The PDK used here is IHP SG13G2 with a modified .lib file: the timing, capacitance and power values were changed, while the .lef, .gds and wire RC files are unchanged. All results below are for the modified .lib, and differ from what the original PDK gives.

==> src/rtl/lemonde_streit_nios2_oci_dct_ctrl.sv <==
// OCI direct-trace capture sequencer: packs fragments, commits words to trace RAM,
// shares the RAM port with debugger readout. Optional macro NIOS2_OCI_DCT_SEQ_EN adds a word sequence number.
module lemonde_streit_nios2_oci_dct_ctrl #(
    parameter int FRAG_W = 2,
    parameter int SLOTS  = 15,
    parameter int TM_AW  = 7
) (
    input  logic                      clk,
    input  logic                      reset,
    input  logic                      trc_on,
    input  logic                      frag_valid,
    input  logic [FRAG_W-1:0]         frag,
    input  logic                      flush_req,
    input  logic                      test_ending,
    output logic [SLOTS*FRAG_W-1:0]   dct_buffer,
    output logic [3:0]                dct_count,
    output logic                      tm_we,
    output logic [TM_AW-1:0]          tm_addr,
    output logic [35:0]               tm_wdata,
    input  logic [35:0]               tm_rdata,
    input  logic                      dbg_rd_req,
    input  logic [TM_AW-1:0]          dbg_rd_addr,
    output logic                      dbg_rd_ack,
    output logic [35:0]               dbg_rd_data,
    output logic [TM_AW-1:0]          tm_wr_ptr,
    output logic                      tm_wrapped,
    output logic                      test_has_ended
);
    localparam int BUF_W = SLOTS * FRAG_W;

    typedef enum logic [1:0] {ST_IDLE, ST_COLLECT, ST_DRAIN, ST_ENDED} state_t;

    state_t             state_r;
    logic [BUF_W-1:0]   dct_buffer_r;
    logic [3:0]         dct_count_r;
    logic               tm_we_r;
    logic [TM_AW-1:0]   tm_addr_r;
    logic [35:0]        tm_wdata_r;
    logic [TM_AW-1:0]   tm_wr_ptr_r;
    logic               tm_wrapped_r;
    logic               rd_grant_r;
    logic               rd_s1_r;
    logic               dbg_rd_ack_r;
    logic [35:0]        dbg_rd_data_r;
    logic               test_has_ended_r;
    logic [1:0]         word_seq_s;

    logic               accept_s;
    logic               exit_s;
    logic               commit_s;
    logic               grant_s;
    logic [BUF_W-1:0]   buf_nxt_s;
    logic [3:0]         cnt_nxt_s;

    // Fragment packing, commit decision and read-grant arbitration
    always_comb begin
        accept_s  = (state_r == ST_COLLECT) && frag_valid;
        buf_nxt_s = dct_buffer_r;
        cnt_nxt_s = dct_count_r;
        if (accept_s) begin
            for (int i = 0; i < SLOTS; i++) begin
                if (dct_count_r == i[3:0]) begin
                    buf_nxt_s[i*FRAG_W +: FRAG_W] = frag;
                end else begin
                    buf_nxt_s[i*FRAG_W +: FRAG_W] = dct_buffer_r[i*FRAG_W +: FRAG_W];
                end
            end
            cnt_nxt_s = dct_count_r + 4'd1;
        end else begin
            cnt_nxt_s = dct_count_r;
        end
        exit_s   = flush_req || !trc_on || test_ending;
        commit_s = (state_r == ST_COLLECT) &&
                   ((cnt_nxt_s == 4'(SLOTS)) || (exit_s && (cnt_nxt_s != 4'd0)));
        // A read may only take the port in a cycle the pending register is empty
        grant_s  = dbg_rd_req && !commit_s && !rd_grant_r && !rd_s1_r && !dbg_rd_ack_r;
    end

`ifdef NIOS2_OCI_DCT_SEQ_EN
    logic [1:0] seq_r;

    // Per-word sequence number, advances on every committed word
    always_ff @(posedge clk) begin
        if (reset) begin
            seq_r <= 2'b00;
        end else if (commit_s) begin
            seq_r <= seq_r + 2'd1;
        end else begin
            seq_r <= seq_r;
        end
    end

    assign word_seq_s = seq_r;
`else
    assign word_seq_s = 2'b00;
`endif

    // Control FSM, capture buffer, trace-RAM port and readout pipeline
    always_ff @(posedge clk) begin
        if (reset) begin
            state_r          <= ST_IDLE;
            dct_buffer_r     <= {BUF_W{1'b0}};
            dct_count_r      <= 4'd0;
            tm_we_r          <= 1'b0;
            tm_addr_r        <= {TM_AW{1'b0}};
            tm_wdata_r       <= 36'd0;
            tm_wr_ptr_r      <= {TM_AW{1'b0}};
            tm_wrapped_r     <= 1'b0;
            rd_grant_r       <= 1'b0;
            rd_s1_r          <= 1'b0;
            dbg_rd_ack_r     <= 1'b0;
            dbg_rd_data_r    <= 36'd0;
            test_has_ended_r <= 1'b0;
        end else begin
            dct_buffer_r <= commit_s ? {BUF_W{1'b0}} : buf_nxt_s;
            dct_count_r  <= commit_s ? 4'd0 : cnt_nxt_s;
            tm_we_r      <= commit_s;
            if (commit_s) begin
                tm_wdata_r  <= {word_seq_s, cnt_nxt_s, buf_nxt_s};
                tm_addr_r   <= tm_wr_ptr_r;
                tm_wr_ptr_r <= tm_wr_ptr_r + {{(TM_AW-1){1'b0}}, 1'b1};
                if (&tm_wr_ptr_r) begin
                    tm_wrapped_r <= 1'b1;
                end
            end else if (grant_s) begin
                tm_addr_r <= dbg_rd_addr;
            end
            rd_grant_r   <= grant_s;
            rd_s1_r      <= rd_grant_r;
            dbg_rd_ack_r <= rd_s1_r;
            if (rd_s1_r) begin
                dbg_rd_data_r <= tm_rdata;
            end
            case (state_r)
                ST_IDLE: begin
                    if (test_ending) begin
                        state_r <= ST_DRAIN;
                    end else if (trc_on) begin
                        state_r <= ST_COLLECT;
                    end
                end
                ST_COLLECT: begin
                    if (test_ending) begin
                        state_r <= ST_DRAIN;
                    end else if (!trc_on) begin
                        state_r <= ST_IDLE;
                    end
                end
                // Any pending write retires during this cycle, so the drain is done
                ST_DRAIN: begin
                    state_r          <= ST_ENDED;
                    test_has_ended_r <= 1'b1;
                end
                ST_ENDED: begin
                    test_has_ended_r <= 1'b1;
                end
                default: begin
                    state_r <= ST_IDLE;
                end
            endcase
        end
    end

    assign dct_buffer     = dct_buffer_r;
    assign dct_count      = dct_count_r;
    assign tm_we          = tm_we_r;
    assign tm_addr        = tm_addr_r;
    assign tm_wdata       = tm_wdata_r;
    assign dbg_rd_ack     = dbg_rd_ack_r;
    assign dbg_rd_data    = dbg_rd_data_r;
    assign tm_wr_ptr      = tm_wr_ptr_r;
    assign tm_wrapped     = tm_wrapped_r;
    assign test_has_ended = test_has_ended_r;

    lemonde_streit_nios2_oci_dct_ctrl_chk u_chk (
        .clk       (clk),
        .reset     (reset),
        .commit    (commit_s),
        .tm_we     (tm_we_r),
        .rd_grant  (rd_grant_r),
        .dct_count (dct_count_r)
    );
endmodule

// Invariants: pending write never lost, no read grant during a write, count in range.
module lemonde_streit_nios2_oci_dct_ctrl_chk (
    input logic       clk,
    input logic       reset,
    input logic       commit,
    input logic       tm_we,
    input logic       rd_grant,
    input logic [3:0] dct_count
);
    a_pending_no_overflow: assert property (@(posedge clk) disable iff (reset) commit |=> tm_we);
    a_no_grant_on_write:   assert property (@(posedge clk) disable iff (reset) !(tm_we && rd_grant));
    a_count_range:         assert property (@(posedge clk) disable iff (reset) dct_count <= 4'd15);
endmodule
==> config.mk <==
export PLATFORM = ihp-sg13g2
export DESIGN_NAME = lemonde_streit_nios2_oci_dct_ctrl
export DESIGN_NICKNAME = d
export VERILOG_FILES = /design/src/rtl/lemonde_streit_nios2_oci_dct_ctrl.sv
export SDC_FILE = /design/constraint.sdc
export NUM_CORES = 1
export LEC_CHECK = 0
export BUFFER_PORTS_ARGS = -buffer_cell sg13g2_buf_1
export CELL_PAD_IN_SITES_DETAIL_PLACEMENT = 1
export CELL_PAD_IN_SITES_GLOBAL_PLACEMENT = 2
export CORE_ASPECT_RATIO = 0.5
export CORE_UTILIZATION = 35
export CTS_CLUSTER_DIAMETER = 80
export DETAILED_ROUTE_END_ITERATION = 8
export LIB_FILES = /design/modified/sg13g2_stdcell_typ_1p20V_25C.lib
export PLACE_DENSITY = 0.91
export SLEW_MARGIN = 5
export SYNTH_ARGS = -nofsm -noshare
export SYNTH_HDL_FRONTEND = slang
export SYNTH_SLANG_ARGS = --single-unit
==> constraint.sdc <==
create_clock -name clk -period 1.1 [get_ports clk]
set_input_delay 0.165 -clock clk [delete_from_list [all_inputs] [get_ports clk]]
set_output_delay 0.165 -clock clk [all_outputs]
set_load 0.02 [all_outputs]
==> ihp-sg13g2_excerpts/config.mk <==
# Excerpt of ihp-sg13g2/config.mk
# A value set with ?= is a default, which the design's own settings replace.
export DONT_USE_CELLS += \
sg13g2_lgcp_1 \
sg13g2_sighold \
sg13g2_slgcp_1 \
sg13g2_dfrbp_2
export IO_PLACER_V ?= Metal2
export IO_PLACER_H ?= Metal3
export MIN_ROUTING_LAYER    ?= Metal2
export MAX_ROUTING_LAYER    ?= Metal5
==> ihp-sg13g2_excerpts/tech.lef <==
# Excerpt of ihp-sg13g2/lef/sg13g2_tech.lef
LAYER Metal2
  TYPE ROUTING ;
  DIRECTION VERTICAL ;
  PITCH 0.48 ;
  WIDTH 0.20 ;
END Metal2
LAYER Metal3
  TYPE ROUTING ;
  DIRECTION HORIZONTAL ;
  PITCH 0.42 ;
  WIDTH 0.20 ;
END Metal3
LAYER Metal4
  TYPE ROUTING ;
  DIRECTION VERTICAL ;
  PITCH 0.48 ;
  WIDTH 0.20 ;
END Metal4
LAYER Metal5
  TYPE ROUTING ;
  DIRECTION HORIZONTAL ;
  PITCH 0.42 ;
  WIDTH 0.20 ;
END Metal5
# Excerpt of ihp-sg13g2/lef/sg13g2_stdcell.lef
SITE CoreSite
  CLASS CORE ;
  SIZE 0.48 BY 3.78 ;
END CoreSite
==> ihp-sg13g2_excerpts/setRC.tcl <==
# Excerpt of ihp-sg13g2/setRC.tcl
# Resistance in kohm and capacitance in pF, per um of wire. Final timing uses extracted values instead.
set_layer_rc -layer Metal2 -resistance 2.53519E-03 -capacitance 1.69121E-04
set_layer_rc -layer Metal3 -resistance 1.54329E-03 -capacitance 1.82832E-04
set_layer_rc -layer Metal4 -resistance 6.31424E-04 -capacitance 1.66454E-04
set_layer_rc -layer Metal5 -resistance 6.84051E-04 -capacitance 8.57431E-05
set_wire_rc -signal -resistance 2.07259E-03 -capacitance 1.73072E-04
set_wire_rc -clock -resistance 2.48603E-03 -capacitance 1.44812E-04
==> ihp-sg13g2_excerpts/modified/cells.lib <==
/* modified .lib (not the original values) */
/* An excerpt, not the whole library; the values are the modified ones that the flow read. It holds,
   for a selection of cell families, the type with the most total area after synthesis of run 1. It
   also covers part of the worst setup path after synthesis of run 1. Some of that path's arcs have
   their delay table, with only the index points near the path's slews and loads. Of an arc's
   conditions, only those that set its delay on the path are kept. The other tables are samples, cut
   to their first index points. Everything else is left out. */
/* /design/modified/sg13g2_stdcell_typ_1p20V_25C.lib (modified) */
library (sg13g2_stdcell_typ_1p20V_25C) {
  delay_model : table_lookup;
  capacitive_load_unit (1,pf);
  leakage_power_unit : "1pW";
  time_unit : "1ns";
  voltage_unit : "1V";
  input_threshold_pct_fall : 50;
  input_threshold_pct_rise : 50;
  nom_voltage : 1.2;
  output_threshold_pct_fall : 50;
  output_threshold_pct_rise : 50;
  slew_lower_threshold_pct_fall : 20;
  slew_lower_threshold_pct_rise : 20;
  slew_upper_threshold_pct_fall : 80;
  slew_upper_threshold_pct_rise : 80;
  power_lut_template (POWER_7x7ds1) {
    variable_1 : input_transition_time;
    variable_2 : total_output_net_capacitance;
  }
  lu_table_template (TIMING_DELAY_7x7ds1) {
    variable_1 : input_net_transition;
    variable_2 : total_output_net_capacitance;
  }
  power_lut_template (passive_POWER_7x1ds1) {
    variable_1 : input_transition_time;
  }
  cell (sg13g2_a21oi_1) {
    area : 9.072;
    cell_leakage_power : 208.348;
    pin (Y) {
      direction : "output";
      function : "!((A1*A2)+B1)";
      max_capacitance : 0.3;
      timing () {
        related_pin : "A1";
        timing_sense : negative_unate;
        timing_type : combinational;
        cell_rise (TIMING_DELAY_7x7ds1) {
          index_1 ("0.0186, 0.0966");
          index_2 ("0.001, 0.0234, 0.039");
          values ( \
            "0.0314298, 0.119731, 0.180053", \
            "0.048674, 0.141479, 0.202085" \
          );
        }
      }
    }
    pin (A1) {
      direction : "input";
      capacitance : 0.00301392;
    }
    pin (A2) {
      direction : "input";
      capacitance : 0.00304949;
    }
    pin (B1) {
      direction : "input";
      capacitance : 0.00287829;
    }
  }
  cell (sg13g2_and2_1) {
    area : 9.072;
    cell_leakage_power : 147.243;
    pin (X) {
      direction : "output";
      function : "(A*B)";
      max_capacitance : 0.3;
      timing () {
        related_pin : "A";
        timing_sense : positive_unate;
        timing_type : combinational;
        cell_rise (TIMING_DELAY_7x7ds1) {
          index_1 ("0.0186, 0.0966");
          index_2 ("0.001, 0.0234");
          values ( \
            "0.0596677, 0.121574", \
            "0.0886385, 0.151421" \
          );
        }
      }
    }
    pin (A) {
      direction : "input";
      capacitance : 0.00177979;
    }
    pin (B) {
      direction : "input";
      capacitance : 0.00177528;
    }
  }
  cell (sg13g2_buf_8) {
    area : 23.5872;
    cell_leakage_power : 1364.6;
    pin (X) {
      direction : "output";
      function : "A";
      max_capacitance : 2.4;
      timing () {
        related_pin : "A";
        timing_sense : positive_unate;
        timing_type : combinational;
        cell_fall (TIMING_DELAY_7x7ds1) {
          index_1 ("0.0186, 0.0966");
          index_2 ("0.001, 0.1872, 0.312");
          values ( \
            "0.0441286, 0.0900088, 0.115011", \
            "0.0701386, 0.116866, 0.14191" \
          );
        }
      }
    }
    pin (A) {
      direction : "input";
      capacitance : 0.00856578;
    }
  }
  cell (sg13g2_dfrbpq_1) {
    area : 48.9888;
    cell_leakage_power : 934.244;
    pin (Q) {
      direction : "output";
      function : "IQ";
      max_capacitance : 0.3;
      timing () {
        related_pin : "CLK";
        timing_sense : non_unate;
        timing_type : rising_edge;
        cell_rise (TIMING_DELAY_7x7ds1) {
          index_1 ("0.0186, 0.0966, 0.174");
          index_2 ("0.0234, 0.039, 0.0648");
          values ( \
            "0.192754, 0.230439, 0.292966", \
            "0.225941, 0.263727, 0.325942", \
            "0.248168, 0.285944, 0.34815" \
          );
        }
      }
    }
    pin (CLK) {
      direction : "input";
      capacitance : 0.00285277;
      internal_power () {
        rise_power (passive_POWER_7x1ds1) {
          index_1 ("0.0186, 0.0966");
          values ( \
            "0.0128143, 0.0123662" \
          );
        }
      }
    }
    pin (D) {
      direction : "input";
      capacitance : 0.00146221;
    }
    pin (RESET_B) {
      direction : "input";
      capacitance : 0.00523926;
    }
    ff (IQ,IQN) {
      clear : "RESET_B'";
      clocked_on : "CLK";
      next_state : "D";
    }
  }
  cell (sg13g2_inv_1) {
    area : 5.4432;
    cell_leakage_power : 94.5048;
    pin (Y) {
      direction : "output";
      function : "!(A)";
      max_capacitance : 0.3;
      timing () {
        related_pin : "A";
        timing_sense : negative_unate;
        timing_type : combinational;
        cell_rise (TIMING_DELAY_7x7ds1) {
          index_1 ("0.0186, 0.0966, 0.174");
          index_2 ("0.001, 0.0234");
          values ( \
            "0.0129558, 0.053485", \
            "0.025095, 0.0802488", \
            "0.0311594, 0.101449" \
          );
        }
      }
    }
    pin (A) {
      direction : "input";
      capacitance : 0.0025807;
    }
  }
  cell (sg13g2_mux2_1) {
    area : 18.144;
    cell_leakage_power : 270.973;
    pin (X) {
      direction : "output";
      function : "(!S*A0)+(S*A1)";
      max_capacitance : 0.3;
      timing () {
        related_pin : "S";
        timing_sense : negative_unate;
        timing_type : combinational;
        when : "(A0 * !A1)";
        cell_fall (TIMING_DELAY_7x7ds1) {
          index_1 ("0.0186, 0.0966");
          index_2 ("0.001, 0.0234");
          values ( \
            "0.0928667, 0.137138", \
            "0.115235, 0.159458" \
          );
        }
      }
      internal_power () {
        related_pin : "S";
        rise_power (POWER_7x7ds1) {
          index_1 ("0.0186, 0.0966");
          index_2 ("0.001, 0.0234, 0.039");
          values ( \
            "0.011346, 0.0118217, 0.0118561", \
            "0.0112318, 0.0116834, 0.0117564" \
          );
        }
      }
    }
    pin (A0) {
      direction : "input";
      capacitance : 0.00286397;
    }
    pin (A1) {
      direction : "input";
      capacitance : 0.00297115;
    }
    pin (S) {
      direction : "input";
      capacitance : 0.00520182;
    }
  }
  cell (sg13g2_nand2b_1) {
    area : 9.072;
    cell_leakage_power : 146.625;
    pin (Y) {
      direction : "output";
      function : "!(!A_N*B)";
      max_capacitance : 0.3;
    }
    pin (A_N) {
      direction : "input";
      capacitance : 0.0017489;
    }
    pin (B) {
      direction : "input";
      capacitance : 0.00235979;
    }
  }
  cell (sg13g2_nand3_1) {
    area : 9.072;
    pin (Y) {
      direction : "output";
      function : "!(A*B*C)";
      max_capacitance : 0.3;
      timing () {
        related_pin : "C";
        timing_sense : negative_unate;
        timing_type : combinational;
        cell_fall (TIMING_DELAY_7x7ds1) {
          index_1 ("0.0186, 0.0966, 0.174");
          index_2 ("0.001, 0.0234, 0.039");
          values ( \
            "0.0531505, 0.179037, 0.265462", \
            "0.0770904, 0.2081, 0.294988", \
            "0.0928968, 0.23267, 0.320703" \
          );
        }
      }
    }
    pin (A) {
      direction : "input";
      capacitance : 0.00224622;
    }
    pin (B) {
      direction : "input";
      capacitance : 0.0023474;
    }
    pin (C) {
      direction : "input";
      capacitance : 0.00232375;
    }
  }
  cell (sg13g2_nor2b_1) {
    area : 9.072;
    cell_leakage_power : 280.055;
    pin (Y) {
      direction : "output";
      function : "!(A+!B_N)";
      max_capacitance : 0.3;
      internal_power () {
        related_pin : "B_N";
        rise_power (POWER_7x7ds1) {
          index_1 ("0.0186, 0.0966, 0.174");
          index_2 ("0.001, 0.0234, 0.039");
          values ( \
            "0.00550096, 0.00571183, 0.00569678", \
            "0.00537535, 0.00564527, 0.00576338", \
            "0.0053333, 0.00558122, 0.00558983" \
          );
        }
      }
    }
    pin (A) {
      direction : "input";
      capacitance : 0.0026019;
    }
    pin (B_N) {
      direction : "input";
      capacitance : 0.00201668;
    }
  }
  cell (sg13g2_nor4_2) {
    area : 21.7728;
    pin (Y) {
      direction : "output";
      function : "!(A+B+C+D)";
      max_capacitance : 0.6;
      timing () {
        related_pin : "C";
        timing_sense : negative_unate;
        timing_type : combinational;
        cell_rise (TIMING_DELAY_7x7ds1) {
          index_1 ("0.0186, 0.0966");
          index_2 ("0.001, 0.0468, 0.078");
          values ( \
            "0.0695321, 0.278545, 0.41872", \
            "0.0875254, 0.298398, 0.438998" \
          );
        }
      }
    }
    pin (A) {
      direction : "input";
      capacitance : 0.0051254;
    }
    pin (B) {
      direction : "input";
      capacitance : 0.00508827;
    }
    pin (C) {
      direction : "input";
      capacitance : 0.00504813;
    }
    pin (D) {
      direction : "input";
      capacitance : 0.00492523;
    }
  }
  cell (sg13g2_o21ai_1) {
    area : 9.072;
    cell_leakage_power : 250.747;
    pin (Y) {
      direction : "output";
      function : "!((A1+A2)*B1)";
      max_capacitance : 0.3;
      timing () {
        related_pin : "A2";
        timing_sense : negative_unate;
        timing_type : combinational;
        cell_fall (TIMING_DELAY_7x7ds1) {
          index_1 ("0.0186, 0.0966, 0.174");
          index_2 ("0.001, 0.0234");
          values ( \
            "0.0212341, 0.0721834", \
            "0.0337854, 0.0911201", \
            "0.0406465, 0.106732" \
          );
        }
      }
    }
    pin (A1) {
      direction : "input";
      capacitance : 0.00333783;
    }
    pin (A2) {
      direction : "input";
      capacitance : 0.00330719;
    }
    pin (B1) {
      direction : "input";
      capacitance : 0.00317753;
    }
  }
  cell (sg13g2_or3_1) {
    area : 12.7008;
    cell_leakage_power : 130.458;
    pin (X) {
      direction : "output";
      function : "(A+B+C)";
      max_capacitance : 0.3;
      timing () {
        related_pin : "A";
        timing_sense : positive_unate;
        timing_type : combinational;
        cell_rise (TIMING_DELAY_7x7ds1) {
          index_1 ("0.0186, 0.0966");
          index_2 ("0.001, 0.0234");
          values ( \
            "0.0613286, 0.125587", \
            "0.10017, 0.164803" \
          );
        }
      }
    }
    pin (A) {
      direction : "input";
      capacitance : 0.00230886;
    }
    pin (B) {
      direction : "input";
      capacitance : 0.00224959;
    }
    pin (C) {
      direction : "input";
      capacitance : 0.00213874;
    }
  }
  cell (sg13g2_tiehi) {
    area : 7.2576;
    cell_leakage_power : 109.745;
    pin (L_HI) {
      direction : "output";
      function : "1";
    }
  }
  cell (sg13g2_xnor2_1) {
    area : 14.5152;
    cell_leakage_power : 276.569;
    pin (Y) {
      direction : "output";
      function : "!(A^B)";
      max_capacitance : 0.3;
      timing () {
        related_pin : "A";
        timing_sense : non_unate;
        timing_type : combinational;
        cell_rise (TIMING_DELAY_7x7ds1) {
          index_1 ("0.0186, 0.0966, 0.174");
          index_2 ("0.001, 0.0234");
          values ( \
            "0.0359014, 0.123034", \
            "0.0540789, 0.144265", \
            "0.0653712, 0.162602" \
          );
        }
      }
    }
    pin (A) {
      direction : "input";
      capacitance : 0.0053407;
    }
    pin (B) {
      direction : "input";
      capacitance : 0.00483389;
    }
  }
}
# results with the modified .lib
# Cells and area after synthesis of run 1, for the excerpt's cell types
# synth_cell_usage
cell_type,count,area_um2
dfrbpq_1,126,6172.6
mux2_1,44,798.3
nor2b_1,79,716.7
a21oi_1,43,390.1
nand2b_1,40,362.9
buf_8,9,212.3
xnor2_1,5,72.6
o21ai_1,6,54.4
or3_1,4,50.8
inv_1,9,49.0
and2_1,4,36.3
nand3_1,4,36.3
nor4_2,1,21.8
tiehi,1,7.3
other types (23),190,1712.8
all cells,565,10694.1

# Worst setup path after synthesis of run 1, arc by arc
# OpenSTA, ideal clock, no wires.
# synth_launch
kind,register to register
launch_clock_arrival_ns,0.0000
# synth_arcs
cell_type,arc,edge_in_out,in_slew_ns,fanout,load_cap_pF,arc_delay_ns
dfrbpq_1,CLK to Q,rise to rise,0.0000,4,0.0356,0.2143
buf_8,A to X,rise to rise,0.1322,10,0.0290,0.0814
nand3_1,C to Y,rise to fall,0.0231,2,0.0053,0.0786
nor2_1,B to Y,fall to rise,0.0631,1,0.0035,0.0486
o21ai_1,A2 to Y,rise to fall,0.0425,1,0.0036,0.0311
buf_4,A to X,fall to fall,0.0234,8,0.0333,0.0610
buf_8,A to X,fall to fall,0.0280,10,0.0584,0.0614
nor4_2,C to Y,fall to rise,0.0262,1,0.0052,0.0907
mux2_1,S to X,rise to fall,0.0963,1,0.0015,0.1161
# synth_path_end
arrival_ns,0.7832
required_time_ns,0.9973
setup_slack_ns,0.2141

# results with the modified .lib
==> flow_metrics.tcl, run 1 <==
set metrics [dict create \
    hold_buffers 0 \
    yosysWarningCount 1 \
    tritoncts "done" \
    die_h_um 159 \
    gp_congestion 0.515 \
    clock_path_buffers 3 \
    postRouteAntennaNets 0 \
    worst_pin_slew_ps 218 \
    initial_core_util_pct 35.8 \
    syn_area_um2 10700 \
    power.share.clock_pct 41.1 \
    drc 0 \
    maxSlewViolCount 0 \
    ctsResizeCount 0 \
    final.setup.tns_ps 0 \
    num_vias 4663 \
    violations "max-fanout violations" \
    max_stage_delay_ps 230 \
    cts_max_level 5 \
    critical_path.max_fanout 8 \
    clkSlewWorstSetupHoldPaths_ps 20 \
    dp_hpwl_mm 18.9 \
    wl_metal2_mm 15.0 \
    path_delay_family "simple AND/OR/NAND/NOR gates" \
    fillers 2052 \
    placementRows 32 \
    ir_worst_vdd_mv 9.47 \
    routedWlPerCell_um 25.8 \
    nets 984 \
    grt-ovfl-total 0 \
    slew_headroom_pct 91.3 \
    wl_mm 24.0 \
    cp.buffers_inverters 2 \
    critPathLaunchType "flop" \
    clk_latency_ps 240 \
    synthCells 565 \
    fin_crit_sh_pct 88.7 \
    drt_iter0_markers 138 \
    routed-wl-metal3_mm 8.96 \
    p_leak_uw 1.81 \
    pwr-share-comb_pct 4.7 \
    cts_sinks 126 \
    cts_setup_buffers 0 \
    portBuffers 173 \
    drv_fanout 1 \
    antenna_found_initial 0 \
    syn_to_final_growth_pct 33.9 \
    first_global_vias 5234 \
    n_antenna_cell 0 \
    path_cells "buf_1, buf_1, nand4_1, mux2_1, nor2b_1" \
    cp_common_cell "buf_1" \
    slowest_stage "nand4_1" \
    drv_cap 0 \
    path_class "flop to flop" \
    grt_pass1_wl_mm 38.2 \
    setup_viol 0 \
    grt_max_degree 17 \
    p_total_uw 13800 \
    ios 176 \
    seq_power_share_pct 54.2 \
    gr-usage-all-layers_pct 7.26 \
    wl_metal4_um 31 \
    ys_seq_area_share_pct 57.7 \
    outcome "finished with violations" \
    hold_violations 0 \
    swShare_pct 15.9 \
    endpoint_kind "flop" \
    cp.arrival_ps 1110 \
    hold_class "input pin to flop" \
    avgSynthCellArea_um2 18.9 \
    p_per_area_nw_per_um2 963 \
    rsz0062_at_grt "false" \
    synth.distinct_cells 37 \
    numCtsBuffers 49 \
    fin_skew_ps 6.94 \
    fmax_ghz 1.03 \
    internal_power_uw 11600 \
    ys_ff_latch 126 \
    clock-root-buffer "buf_8" \
    min_period_ps 975 \
    p_sw_uw 2200 \
    drive_above_1_share_pct 8.05 \
    hold_ws_ps 50.7 \
    viasPerCell 5.00 \
    die_width_um 282 \
    cp.required_ps 1230 \
    taps 0 \
    die-area_um2 44800 \
    core_region_area_um2 29800 \
    first_pass_iters 4 \
]
cells in the final DEF (no fill, tap or decap), types with 5 or more instances in the layout:
cell,n
buf_16,16
nand2_1,39
buf_1,228
tiehi,126
buf_8,34
xnor2_1,5
nor3_2,6
inv_1,9
nand2b_1,40
nor4_1,5
dfrbpq_1,126
mux2_1,44
nor2_1,39
buf_2,10
nor3_1,38
o21ai_1,6
a21oi_1,43
nor2b_1,79
final cells by class:
cell class | count | area (um^2) | area share (%)
clock buffer | 51 | 1520 | 10.6
inverter | 9 | 49.0 | 0.342
tie | 128 | 929 | 6.49
sequential | 126 | 6170 | 43.1
multi-input combinational | 381 | 3890 | 27.2
timing repair buffer | 237 | 1750 | 12.2
synthesized netlist by cell type:
master / count / area (um^2)
nor2_1: 39 / 283
o21ai_1: 6 / 54.4
nand2_1: 39 / 283
tielo: 1 / 7.26
buf_16: 1 / 45.4
and3_1: 1 / 12.7
a21o_1: 1 / 12.7
a221oi_1: 1 / 14.5
nor2b_1: 79 / 717
nand4_1: 4 / 43.5
xor2_1: 1 / 14.5
nand3b_1: 2 / 25.4
nor4_2: 1 / 21.8
nor2_2: 4 / 43.5
nor2b_2: 1 / 12.7
xnor2_1: 5 / 72.6
buf_4: 4 / 58.1
and2_1: 4 / 36.3
mux2_1: 44 / 798
a21oi_1: 43 / 390
and4_1: 1 / 14.5
dfrbpq_1: 126 / 6170
nor4_1: 5 / 54.4
nand2b_1: 40 / 363
or4_1: 2 / 29.0
or2_1: 3 / 27.2
buf_8: 9 / 212
nor3_2: 6 / 98.0
nand2b_2: 2 / 29.0
nand2_2: 1 / 10.9
or3_1: 4 / 50.8
inv_1: 9 / 49.0
nand3_1: 4 / 36.3
nor3_1: 38 / 345
buf_2: 5 / 45.4
buf_1: 28 / 203
tiehi: 1 / 7.26
registers in the layout (all words and copies together), names as in the netlist:
name and count:
dbg_rd_data 36, tm_wdata 34, dct_buffer 30, tm_addr 7
tm_wr_ptr 7, dct_count 4, state_r 2, dbg_rd_ack 1
rd_grant_r 1, rd_s1_r 1, test_has_ended 1, tm_we 1
tm_wrapped 1
per-layer routing:
metal	part of all wire, %	up-vias	global-route usage [%]
Metal5	0	-	0
Metal3	37	8	10.0
Metal4	0.13	0	0
Metal2	63	2081	20.2
Metal1	-	2574	-
worst register-to-register path, stage by stage, from the launching register on:
cell and delay, ps:
dfrbpq_1 170, buf_1 100, buf_1 140, nand4_1 230, mux2_1 140, nor2b_1 80
power by group through the flow:
stage,registers (uW),clock network [uW],logic [uW]
after floorplan,7570,0,381
after global placement,7510,0,624
after detailed placement,7510,0,640
after CTS,7470,5750,645
after global routing,7480,6020,717
final,7470,5670,641
metrics by stage:
stage	area (um^2)	setup WS (ps)	cells	utilization, %
after floorplan	11600	214	691	-
after global placement	12800	92.3	881	42.9
after detailed placement	12800	61.6	881	42.9
after CTS	14300	116	932	48.0
after global routing	14300	23.4	932	48.0
final	14300	125	932	48.0
logic make-up after synthesis:
kind of cell    count (synthesis)  synth area share [%]
buf+inv                        56                  5.73
other cells                     2                 0.136
xor+xnor                        6                 0.814
simple gates                  280                  23.7
compound gates                 51                  4.41
mux                            44                  7.47
flops                         126                  57.7
path summary, 6_finish.rpt:
| check | from | to | slack, ps | cells after the start |
|---|---|---|---|---|
| max reg2reg | dct_count[0]$_SDFF_PP0_ | dct_buffer[3]$_SDFF_PP0_ | 120 | 5 |
| min reg2reg | rd_grant_r$_SDFF_PP0_ | rd_s1_r$_SDFF_PP0_ | 220 | 1 |
| max | dct_count[0]$_SDFF_PP0_ | dct_buffer[3]$_SDFF_PP0_ | 120 | 5 |
| min | tm_rdata[2] | dbg_rd_data[2]$_SDFFE_PP0P_ | 50 | 3 |
(Power assumes the default switching activity.)
==> run 2, diff against run 1 <==
Settings changed: RECOVER_POWER set to 25.
# results with the modified .lib
==> run 2 against run 1 <==
Compared with the run above: the run still ends with max-fanout violations unresolved; clock power is essentially flat; via count hardly changed; die area is the same; setup slack did not move; largest cell class unchanged; largest power group unchanged; highest routed layer unchanged.
==> flow_metrics.tcl, run 2 (synthesis gave the netlist of run 1 again) <==
set metrics [dict create \
    outcome "finished with violations" \
    violations "max-fanout violations" \
    cts_max_level 5 \
    die_h_um 159 \
    routedWlPerCell_um 25.8 \
    clock-root-buffer "buf_8" \
    cts_sinks 126 \
    die-area_um2 44800 \
    slowest_stage "nand4_1" \
    r2r_setup_slack_ps 120 \
    grt-ovfl-total 0 \
    p_per_area_nw_per_um2 963 \
    wl_mm 24.0 \
    layout_common_cells "buf_1, dfrbpq_1, tiehi" \
    stdcell_area_um2 14300 \
    grt_max_degree 17 \
    gp_congestion 0.515 \
    cp.arrival_ps 1110 \
    clkSlewWorstSetupHoldPaths_ps 20 \
    drv_cap 0 \
    tritoncts "done" \
    dp_hpwl_mm 18.9 \
    slew_headroom_pct 91.4 \
    clock_path_buffers 3 \
    first_pass_iters 4 \
    critical_path.max_fanout 8 \
    clk_latency_ps 240 \
    drv_fanout 1 \
    core_region_area_um2 29800 \
    hold_class "input pin to flop" \
    path_class "flop to flop" \
    hold_ws_ps 50.7 \
    gr-usage-all-layers_pct 7.26 \
    postRouteAntennaNets 0 \
    placementRows 32 \
    min_period_ps 975 \
    endpoint_kind "flop" \
    antenna_found_initial 0 \
    final.setup.tns_ps 0 \
    setup_viol 0 \
    grt_pass1_wl_mm 38.2 \
    hold_buffers 0 \
    fin_crit_sh_pct 88.7 \
    ios 176 \
    viasPerCell 5.00 \
    final_common_cell "buf_1" \
    max_stage_delay_ps 230 \
    drt_iter0_markers 138 \
    fin_skew_ps 6.94 \
    drc 0 \
    seq_power_share_pct 54.2 \
    cp.buffers_inverters 2 \
    num_vias 4664 \
    rsz0062_at_grt "false" \
    swShare_pct 15.9 \
    largest_reg_flops 36 \
    fin_util_pct 48.0 \
    dpl_cell_area_um2 12800 \
    numCtsBuffers 49 \
    maxSlewViolCount 0 \
    fmax_ghz 1.03 \
    pwr-share-comb_pct 4.7 \
    cp.required_ps 1230 \
    critPathLaunchType "flop" \
    initial_core_util_pct 35.8 \
    taps 0 \
    path_delay_family "simple AND/OR/NAND/NOR gates" \
    portBuffers 173 \
    path_cells "buf_1, buf_1, nand4_1, mux2_1, nor2b_1" \
    cts_setup_buffers 0 \
    internal_power_uw 11600 \
    ctsResizeCount 0 \
    first_global_vias 5234 \
    worst_pin_slew_ps 216 \
    n_antenna_cell 0 \
    die_width_um 282 \
    p_leak_uw 1.81 \
    ir_worst_vdd_mv 9.47 \
    syn_to_final_growth_pct 33.9 \
    fillers 2051 \
    cp_common_cell "buf_1" \
    power.share.clock_pct 41.1 \
    p_sw_uw 2200 \
    drive_above_1_share_pct 7.94 \
    hold_violations 0 \
    nets 984 \
]
-- run 2: final cells by class --
type	instances	area (um^2)	share of cell area, %
inverter	9	49.0	0.342
clock buffer	51	1520	10.6
tie	128	929	6.49
multi-input combinational	381	3890	27.2
timing repair buffer	237	1750	12.2
sequential	126	6170	43.1
-- run 2: power groups by stage --
stage	Clock, uW	Sequential (uW)	Combinational (uW)
after floorplan	0	7570	381
final	5670	7470	641
after CTS	5750	7470	645
after global routing	6020	7480	716
after global placement	0	7510	624
after detailed placement	0	7510	640
-- run 2: worst register-to-register path: cells and delay by family (launching register included) --
family | cells | stage delay [ps]
buffers and inverters | 2 | 240
flip-flops | 1 | 170
multiplexers | 1 | 140
AND/OR/NAND/NOR | 2 | 310
-- run 2: final timing paths --
| check | start | endpoint | depth (start not counted) |
|---|---|---|---|
| min reg2reg | rd_grant_r$_SDFF_PP0_ | rd_s1_r$_SDFF_PP0_ | 1 |
| max | dct_count[0]$_SDFF_PP0_ | dct_buffer[3]$_SDFF_PP0_ | 5 |
| min | tm_rdata[2] | dbg_rd_data[2]$_SDFFE_PP0P_ | 3 |
| max reg2reg | dct_count[0]$_SDFF_PP0_ | dct_buffer[3]$_SDFF_PP0_ | 5 |
-- run 2: layer usage --
metal	wire [um]	track usage, %	up-vias	share of wire [%]
Metal4	31	0	0	0.13
Metal2	15000	20.2	2081	63
Metal3	8960	10.0	8	37
Metal1	-	-	2575	-
Metal5	0	0	-	0
-- run 2: per-stage QoR --
stage	std cells	worst slack [ps]	power (uW)
2_1_floorplan	691	214	7950
3_3_place_gp	881	92.3	8130
3_5_place_dp	881	61.6	8150
4_1_cts	932	116	13900
5_1_grt	932	23.4	14200
6_report	932	125	13800
==> run 3, diff against run 2 <==
Settings changed: BUFFER_PORTS_ARGS -buffer_cell sg13g2_buf_1 to unset, CORE_UTILIZATION 35 to 41, DONT_BUFFER_PORTS set to 1.
# results with the modified .lib
==> run 3 against run 2 <==
Compared with the run above: setup slack lost 53 ps; via count down 6.1%; the flow finishes with violations (negative hold slack, max-fanout violations); critical path depth is 1 higher; die area fell by 12%; core utilization rose by 6.7 points; first-iteration DRC count up 34%; combinational power fell by 22%; wire length rose by 2.7%.
==> flow_metrics.tcl, run 3 (synthesis gave the netlist of run 1 again) <==
set metrics [dict create \
    critical_path.max_fanout 8 \
    numCtsBuffers 49 \
    critPathLaunchType "flop" \
    cts_max_level 5 \
    cts_sinks 126 \
    die_width_um 263 \
    wl_mm 24.7 \
    path_delay_family "simple AND/OR/NAND/NOR gates" \
    gr-usage-all-layers_pct 8.25 \
    clk_latency_ps 240 \
    core_region_area_um2 25000 \
    max_stage_delay_ps 250 \
    nets 841 \
    clock-root-buffer "buf_8" \
    placementRows 29 \
    drc 0 \
    drv_fanout 1 \
    hold_violations 32 \
    gp_congestion 0.479 \
    r2r_setup_slack_ps 70 \
    slowest_stage "or4_1" \
    stdcell_area_um2 13700 \
    min_period_ps 1030 \
    num_vias 4378 \
    path_cells "buf_1, inv_1, or4_1, mux2_1, nor2_2, nor3_1" \
    r2r-end "tm_wdata[20]$_SDFFE_PP0P_" \
    setup_slack_ps 71.2 \
    ctsResizeCount 0 \
    tritoncts "done" \
    p_sw_uw 2150 \
    path_class "flop to flop" \
    setup_viol 0 \
    viasPerCell 5.55 \
    fin_skew_ps 6.03 \
    die_h_um 149 \
    cp.arrival_ps 1160 \
    fillers 1558 \
    drt_iter0_markers 185 \
    grt-ovfl-total 0 \
    fmax_ghz 0.972 \
    top_layer "Metal4" \
    taps 0 \
    routedWlPerCell_um 31.3 \
    hold_class "input pin to flop" \
    grt_max_degree 81 \
    routed-wl-metal3_mm 9.07 \
    endpoint_kind "flop" \
    maxSlewViolCount 0 \
    postRouteAntennaNets 0 \
    syn_to_final_growth_pct 27.7 \
    violations "negative hold slack, max-fanout violations" \
    drive_above_1_share_pct 9.51 \
    portBuffers 0 \
    cp.buffers_inverters 2 \
    layout_common_cells "dfrbpq_1, tiehi, nor2b_1" \
    p_leak_uw 1.37 \
    ios 176 \
    min_path_cells 1 \
    dp_hpwl_mm 17.0 \
    crit_start "dct_count[1]$_SDFF_PP0_" \
    clock_path_buffers 3 \
    first_global_vias 4679 \
    dpl_cell_area_um2 11500 \
    largest_reg_flops 36 \
    die-area_um2 39300 \
    cp.required_ps 1230 \
    pwr-share-comb_pct 3.6 \
    swShare_pct 15.6 \
    hold_ws_ps -13.4 \
    fin_util_pct 54.6 \
    ir_worst_vdd_mv 12.8 \
    wl_metal2_mm 15.3 \
    drv_cap 0 \
    outcome "finished with violations" \
    reg2reg_depth 6 \
    first_pass_iters 4 \
    place_ws_ps 86.1 \
    power.share.clock_pct 41.3 \
    rsz0062_at_grt "false" \
    r2r-start "dct_count[1]$_SDFF_PP0_" \
    n_antenna_cell 0 \
    wl_metal4_um 329 \
    antenna_found_initial 0 \
    clkSlewWorstSetupHoldPaths_ps 20 \
    seq_power_share_pct 55.1 \
    slew_headroom_pct 89.7 \
    initial_core_util_pct 42.8 \
    final.setup.tns_ps 0 \
    grt_pass1_wl_mm 36.7 \
    fin_crit_sh_pct 93.5 \
    p_per_area_nw_per_um2 1010 \
    internal_power_uw 11600 \
    crit_path_end "tm_wdata[20]$_SDFFE_PP0P_" \
    path_depth 6 \
    worst_pin_slew_ps 257 \
]
==> run 3: final cells by class <==
cell class	count	area, um^2	area share (%)
Timing Repair Buffer	94	1090	7.98
Tie cell	128	929	6.80
Clock buffer	51	1520	11.1
Sequential cell	126	6170	45.2
Inverter	9	49.0	0.359
Multi-Input combinational cell	381	3890	28.5
==> run 3: worst min path at each step <==
stage	start	endpoint	slack, ps
2_1_floorplan	rd_grant_r$_SDFF_PP0_	rd_s1_r$_SDFF_PP0_	210
3_3_place_gp	rd_grant_r$_SDFF_PP0_	rd_s1_r$_SDFF_PP0_	220
3_5_place_dp	rd_grant_r$_SDFF_PP0_	rd_s1_r$_SDFF_PP0_	220
4_1_cts	reset	dbg_rd_data[7]$_SDFFE_PP0P_	0.3
5_1_grt	test_ending	state_r[1]$_SDFFE_PP0P_	0.03
6_report	reset	dbg_rd_data[24]$_SDFFE_PP0P_	-10
==> run 3: stage by stage <==
step | power, uW | cells
2_1_floorplan | 7950 | 691
3_3_place_gp | 7990 | 695
3_5_place_dp | 8000 | 695
4_1_cts | 13800 | 785
5_1_grt | 14100 | 789
6_report | 13700 | 789
==> run 3: repair_timing <==
action	CTS	global route
setup buffers	0	0
endpoints found under the hold margin	46	2
hold buffers	39	2
==> run 3: metal layers <==
layer / global-route usage [%] / vias up
Metal3: 11.0 / 50
Metal4: 0 / 0
Metal1: - / 2289
Metal2: 23.5 / 2039
Metal5: 0 / -
==> run 3: power by group through the flow <==
stage	clock network (uW)	logic, uW	registers, uW
3_5_place_dp	0	392	7610
5_1_grt	6000	556	7580
2_1_floorplan	0	381	7570
3_3_place_gp	0	382	7610
6_report	5670	501	7560
4_1_cts	5760	480	7570
